### config.mk
export PLATFORM = asap7
export DESIGN_NAME = lane_renderer_flat
export DESIGN_NICKNAME = d
export VERILOG_FILES = /design/src/rtl/lane_renderer_if.sv /design/src/rtl/lane_renderer.sv /design/src/flat_wrapper.sv
export SDC_FILE = /design/constraint.sdc
export NUM_CORES = 1
export LEC_CHECK = 0
export ABC_CLOCK_PERIOD_IN_PS = 710
export BUFFER_PORTS_ARGS = -buffer_cell BUFx2_ASAP7_75t_R
export CORE_AREA = 3 3 64.8 65
export CORNER = BC
export CTS_BUF_LIST = BUFx16f_ASAP7_75t_R
export DETAILED_ROUTE_END_ITERATION = 10
export DIE_AREA = 0 0 67.8 68
export PLACE_DENSITY = 0.3
export SYNTH_ARGS = -nofsm -noshare
export SYNTH_HDL_FRONTEND = slang
export SYNTH_SLANG_ARGS = --single-unit
export TNS_END_PERCENT = 100
### constraint.sdc
# times in ps, capacitances in fF
create_clock -name clk -period 710 [get_ports clk]
set_input_delay 142 -clock clk [delete_from_list [all_inputs] [get_ports clk]]
set_output_delay 142 -clock clk [all_outputs]
set_load 0.5 [all_outputs]
### src/rtl/lane_renderer_if.sv
// lane_renderer_if: pixel request in, colour word out.
// The renderer is the slave. The pixel scanner and the vgac sink are the master.
interface lane_renderer_if;
  logic        pix_req;
  logic [9:0]  x;
  logic [8:0]  y;
  logic [11:0] color;
  logic        color_valid;

  modport master (output pix_req, output x, output y, input color, input color_valid);
  modport slave  (input pix_req, input x, input y, output color, output color_valid);
endinterface

### src/rtl/lane_renderer.sv
// lane_renderer: parametrised N-lane rhythm playfield colour generator.
// Fixed 2-cycle latency. There is no stall. Each lane has a hit-flash timer counted in frames.
// Optional feature: define MISS_FLASH_EN for per-lane miss flags. A lane with its flag set flashes blue instead of grey.
module lane_renderer #(
  parameter int unsigned LANES        = 4,
  parameter int unsigned LEFT_X       = 50,
  parameter int unsigned LANE_W       = 100,
  parameter int unsigned BORDER_W     = 6,
  parameter int unsigned JUDGE_Y      = 440,
  parameter int unsigned TRACK_H      = 480,
  parameter int unsigned FLASH_FRAMES = 6
) (
  input  logic                     clk,
  input  logic                     rst,
  lane_renderer_if.slave           pix,
  input  logic [LANES-1:0]         keys,
  input  logic [LANES*TRACK_H-1:0] notes,
  input  logic [LANES-1:0]         hit,
  input  logic [LANES-1:0]         miss
);
  localparam int unsigned PITCH   = LANE_W + BORDER_W;
  localparam int unsigned RIGHT_X = LEFT_X + LANES*PITCH + BORDER_W - 1;
  localparam int unsigned KEY_Y   = JUDGE_Y + BORDER_W;
  localparam logic [3:0]  FLASH_LOAD = 4'(FLASH_FRAMES);

  typedef enum logic [1:0] {REG_OUT, REG_BORDER, REG_KEY, REG_NOTE} region_e;

  logic [3:0]       flash_q [LANES];
  logic [3:0]       flash_d [LANES];
  logic [LANES-1:0] miss_flag;
  logic             frame_start;

  region_e      region_d, region_q;
  logic         v1_d, v1_q, key_d, key_q, note_d, note_q;
  logic         flash_nz_d, flash_nz_q, missf_sel_d, missf_sel_q;
  logic         v2_d, v2_q;
  logic [11:0]  color_d, color_q;
  logic [31:0]  xu, yu;
  logic [TRACK_H-1:0] lane_bits;

  assign frame_start = pix.pix_req && (pix.x == '0) && (pix.y == '0);

`ifdef MISS_FLASH_EN
  logic [LANES-1:0] missf_q, missf_d;

  // Miss flag: a miss sets the flag and a hit clears it. The flag also drops when the timer runs out.
  always_comb begin
    missf_d = missf_q;
    for (int unsigned i = 0; i < LANES; i++) begin
      if (miss[i]) missf_d[i] = 1'b1;
      if (hit[i]) missf_d[i] = 1'b0;
      if (flash_d[i] == '0) missf_d[i] = 1'b0;
    end
  end

  // Miss flag storage
  always_ff @(posedge clk) begin
    if (rst) missf_q <= '0;
    else     missf_q <= missf_d;
  end

  assign miss_flag = missf_q;
`else
  logic miss_unused;
  assign miss_unused = ^miss;
  assign miss_flag   = '0;
`endif

  // Flash timers: a load beats a decrement in the same cycle, and the count holds at zero
  always_comb begin
    for (int unsigned i = 0; i < LANES; i++) begin
      flash_d[i] = flash_q[i];
      if (frame_start && flash_q[i] != '0) flash_d[i] = flash_q[i] - 4'd1;
`ifdef MISS_FLASH_EN
      if (miss[i]) flash_d[i] = FLASH_LOAD;
`endif
      if (hit[i]) flash_d[i] = FLASH_LOAD;
    end
  end

  // Stage 1: classify the pixel with per-lane parallel comparators and capture that lane's attributes
  always_comb begin
    xu          = {22'd0, pix.x};
    yu          = {23'd0, pix.y};
    v1_d        = pix.pix_req;
    region_d    = REG_OUT;
    key_d       = 1'b0;
    note_d      = 1'b0;
    flash_nz_d  = 1'b0;
    missf_sel_d = 1'b0;
    lane_bits   = '0;
    for (int unsigned i = 0; i < LANES; i++) begin
      if (xu >= LEFT_X + i*PITCH + BORDER_W && xu < LEFT_X + i*PITCH + BORDER_W + LANE_W) begin
        lane_bits   = notes[i*TRACK_H +: TRACK_H];
        key_d       = keys[i];
        flash_nz_d  = (flash_q[i] != '0);
        missf_sel_d = miss_flag[i];
        if (yu >= KEY_Y) begin
          region_d = REG_KEY;
        end else if (yu < JUDGE_Y) begin
          region_d = REG_NOTE;
          note_d   = (yu < TRACK_H) && lane_bits[pix.y];
        end
      end
    end
    // Border columns and the judge line override whatever lane classification was made above
    for (int unsigned i = 0; i <= LANES; i++) begin
      if (xu >= LEFT_X + i*PITCH && xu < LEFT_X + i*PITCH + BORDER_W) region_d = REG_BORDER;
    end
    if (yu >= JUDGE_Y && yu < KEY_Y && xu >= LEFT_X && xu <= RIGHT_X) region_d = REG_BORDER;
  end

  // Stage 2: resolve the colour priority from the stage-1 attributes
  always_comb begin
    v2_d    = v1_q;
    color_d = 12'h000;
    if (v1_q) begin
      unique case (region_q)
        REG_BORDER: color_d = 12'hFFF;
        REG_KEY:    color_d = key_q ? 12'h777 : 12'h444;
        REG_NOTE: begin
          if (note_q)          color_d = 12'hF00;
          else if (flash_nz_q) color_d = missf_sel_q ? 12'h00F : 12'hCCC;
          else                 color_d = key_q ? 12'h777 : 12'h000;
        end
        default:    color_d = 12'h000;
      endcase
    end
  end

  // Pipeline and flash-timer registers
  always_ff @(posedge clk) begin
    if (rst) begin
      for (int unsigned i = 0; i < LANES; i++) flash_q[i] <= '0;
      v1_q        <= 1'b0;
      region_q    <= REG_OUT;
      key_q       <= 1'b0;
      note_q      <= 1'b0;
      flash_nz_q  <= 1'b0;
      missf_sel_q <= 1'b0;
      v2_q        <= 1'b0;
      color_q     <= 12'h000;
    end else begin
      for (int unsigned i = 0; i < LANES; i++) flash_q[i] <= flash_d[i];
      v1_q        <= v1_d;
      region_q    <= region_d;
      key_q       <= key_d;
      note_q      <= note_d;
      flash_nz_q  <= flash_nz_d;
      missf_sel_q <= missf_sel_d;
      v2_q        <= v2_d;
      color_q     <= color_d;
    end
  end

  assign pix.color       = color_q;
  assign pix.color_valid = v2_q;
endmodule
### src/flat_wrapper.sv
// flat-port wrapper written by rule: the top's interface ports become plain ports
module lane_renderer_flat 
#(
  parameter int unsigned LANES        = 4,
  parameter int unsigned LEFT_X       = 50,
  parameter int unsigned LANE_W       = 100,
  parameter int unsigned BORDER_W     = 6,
  parameter int unsigned JUDGE_Y      = 440,
  parameter int unsigned TRACK_H      = 480,
  parameter int unsigned FLASH_FRAMES = 6
)
  (clk, rst, keys, notes, hit, miss, pix_pix_req, pix_x, pix_y, pix_color, pix_color_valid);
  lane_renderer_if pix_i ();
  input  logic clk;
  input  logic rst;
  input  logic [LANES-1:0] keys;
  input  logic [LANES*TRACK_H-1:0] notes;
  input  logic [LANES-1:0] hit;
  input  logic [LANES-1:0] miss;
  input wire logic [$bits(pix_i.pix_req)-1:0] pix_pix_req;
  input wire logic [$bits(pix_i.x)-1:0] pix_x;
  input wire logic [$bits(pix_i.y)-1:0] pix_y;
  output wire logic [$bits(pix_i.color)-1:0] pix_color;
  output wire logic [$bits(pix_i.color_valid)-1:0] pix_color_valid;
  assign pix_i.pix_req = pix_pix_req;
  assign pix_i.x = pix_x;
  assign pix_i.y = pix_y;
  assign pix_color = pix_i.color;
  assign pix_color_valid = pix_i.color_valid;
  lane_renderer #(.LANES(LANES), .LEFT_X(LEFT_X), .LANE_W(LANE_W), .BORDER_W(BORDER_W), .JUDGE_Y(JUDGE_Y), .TRACK_H(TRACK_H), .FLASH_FRAMES(FLASH_FRAMES)) u_core (.clk(clk), .rst(rst), .pix(pix_i), .keys(keys), .notes(notes), .hit(hit), .miss(miss));
endmodule
==> results.py <==
metrics = {
    "power_and_ir_drop": {
        "cellLeakagePower_nw": 317,
        "irDropWorstVdd_uv": 1550,
        "power_density_nw_per_um2": 2290,
    },
    "timing": {
        "max_slew_margin": 0.245,
        "final.setup_skew_ps": 2.04,
        "setup_ws_ps": 110,
        "finalCritPeriodShare": 0.845,
        "worst_slew_pin_slew_ps": 242,
        "fin_crit_ps": 600,
        "tns_ps": 0,
        "hold_ws_ps": 43.5,
        "finalSetupViolCount": 0,
        "grt_setup_unrepaired": "false",
        "slew_viol_final": 0,
        "hold_viol_final": 0,
        "max_freq_ghz": 1.67,
    },
    "finish": {
        "design_area_um2": 503,
        "multi_input_area_um2": 294,
        "insertedDiodeCount": 0,
        "drive_gt1_frac": 0.604,
        "final_cell_mix": "BUFx2 (1958), OA211x2 (581), NAND2x1 (555)",
        "final_common_cell": "BUFx2",
        "post-route-util": 0.132,
        "fillers": 16500,
        "num-nets-final": 7466,
        "area.sequential_um2": 8.46,
        "area_delta_synth_final_pct": 41.6,
    },
    "floorplanning": {
        "die_area_um2": 4610,
        "io-pin-count": 1967,
        "start_util": 0.0935,
        "core-area_um2": 3800,
        "fp.dieH_um": 68,
        "die_x_um": 67.8,
        "core.rowCount": 228,
    },
    "yosys": {
        "synth_seq_area_share": 0.0238,
        "synth_ff_type": "DFFHQNx1",
        "synth-seq-cells": 29,
        "synth_top_area_cell": "OA211x2",
        "ys_warn_count": 1,
        "syn_area_um2": 355,
        "syn_inst": 3810,
        "synth_cell_type_count": 42,
        "synth_top_area_frac": 0.191,
        "ys_top_cells_by_area": "OA211x2 (19%), NAND2x1 (14%), AO21x1 (12%), AND2x2 (9.6%), INVx1 (6.3%)",
        "syn_area_per_cell_um2": 0.0933,
        "syn_nets": 5764,
        "async_flop_share": 0,
    },
    "routing": {
        "ant_nets": 0,
        "drcViolationCount": 0,
        "dr.pass1.iters": 4,
        "viasPerCell": 7.74,
        "drtIter0Drc": 996,
        "routed_wl_um": 38400,
        "num_vias": 48000,
        "wire_per_inst_um": 6.20,
    },
    "setup_path": {
        "rr_worst_depth": 6,
        "worstPathMaxFanout": 73,
        "critPathLaunchType": "primary input",
        "timing.rr.start": "u_core.flash_q[2][0]",
        "critPathKind": "primary input to register",
        "crit_required_ps": 737,
        "worstPathArrival_ps": 626,
        "end_kind": "register",
        "r2r_slack_ps": 548,
        "timing.rr.end": "u_core.flash_q[2][0]",
    },
    "global_route": {
        "grt_pass1_wl_um": 46000,
        "grt_use_total": 0.0938,
        "first_global_vias": 42600,
        "overflow": 0,
        "grt_max_degree": 81,
    },
    "outcome": {
        "outcome": "completed",
    },
    "place": {
        "dpl.hpwl_um": 33500,
        "place_congestion": 0.591,
        "io_buffers": 1962,
        "dp_slack_ps": 141,
        "dpl_cell_area_um2": 501,
    },
    "run": {
        "maxCapViolCount": 0,
    },
    "worst_hold_path": {
        "holdPathStages": 1,
        "holdPathEnd": "u_core.flash_q[1][3]",
        "min_path_type": "register to register",
        "hp-start": "u_core.flash_q[1][2]",
    },
    "cts": {
        "cts_inserted_buffers": 5,
        "insertion_delay_ps": 33,
        "hold_buffers": 0,
        "cts_root_buf": "BUFx16f",
        "h-tree-depth": 2,
        "cts_tree": "done",
        "cts_resized": 0,
        "clk_path_buf_depth": 2,
        "cts.sink_count": 29,
        "postCtsSetupBuffers": 0,
        "clk_pin_slew_ps": 8,
    },
}
cell usage after synthesis (all sizes together), types with 8 or more instances:
master / instances
AO21: 471
AND3: 47
AO221: 38
OR2: 114
OA22: 10
BUF: 394
AOI21: 23
OAI21: 50
OA211: 581
OR4: 45
AO32: 29
OA21: 79
AND4: 17
NOR2: 18
AND2: 391
OAI22: 9
AO22: 14
XNOR2: 8
OR5: 8
OA33: 18
DFFHQN: 29
NAND2: 555
AOI22: 39
OR3: 180
INV: 516
AOI221: 40
AO33: 15
AOI211: 56
critical path, cell delays in order:
cell and delay [ps]:
BUFx8 21, BUFx3 63, BUFx6f 38, AND2x2 43, AO21x1 17, AOI221x1 22
AO32x1 30, OA22x2 23, AO21x1 15, OA21x2 17, OAI22x1 8, AO221x1 27
OA21x2 20
cells by family after synthesis:
kind of cell | Yosys count | share of synthesized area
and+or+nand+nor | 1379 | 0.344
DFF | 29 | 0.0238
AOI/OAI and AO/OA | 1484 | 0.478
buffers and inverters | 910 | 0.150
xor gates and xnor gates | 8 | 0.00361
registers in the layout (all words and copies together), names as in the netlist:
signal / flops
u_core.flash_nz_q: 1
u_core.flash_q: 16
u_core.key_q: 1
u_core.note_q: 1
u_core.pix.color: 6
u_core.pix.color_valid: 1
u_core.region_q: 2
u_core.v1_q: 1
worst max-delay path by stage:
stage,startpoint,end,slack (ps),cells after the start
6_report,pix_y[0],u_core.note_q,110,13
5_1_grt,pix_y[0],u_core.note_q,76,13
3_5_place_dp,pix_y[2],u_core.note_q,141,12
4_1_cts,pix_y[2],u_core.note_q,177,12
3_3_place_gp,pix_y[2],u_core.note_q,139,12
2_1_floorplan,pix_y[0],u_core.flash_q[2][2],313,11
where the power goes:
part           internal, mW  total (mW)  switching [mW]  leakage, nW
logic                 0.515       0.992           0.477          311
clock network        0.0646      0.0942          0.0296         1.68
registers            0.0651      0.0675         0.00235         4.69
total                 0.645        1.15           0.509          317
metrics by stage:
step,std cells,power [mW]
floorplan,3810,0.636
global placement,6190,1.08
detailed placement,6190,1.08
CTS,6197,1.17
global route,6198,1.21
finish,6198,1.15
layout make-up:
cell class / instances / share of cell area
Tap cell: 686 / 0.0397
Sequential cell: 29 / 0.0168
Timing Repair Buffer: 2089 / 0.311
Clock buffer: 5 / 0.00319
Clock inverter: 2 / 0.000203
Multi-Input combinational cell: 2871 / 0.583
Inverter: 516 / 0.0454
per-layer routing:
layer / global-route usage / routed length (µm) / share of wire / vias to the layer above
M1: - / - / - / 16800
M2: 0.178 / 13200 / 0.34 / 26000
M3: 0.163 / 15400 / 0.40 / 3937
M4: 0.0603 / 5250 / 0.14 / 1250
M5: 0.0633 / 4530 / 0.12 / 8
M6: 0.00190 / 88 / 0.0023 / 0
M7: 0 / 0 / 0 / -
No activity file was read; power rests on OpenSTA's default activity.
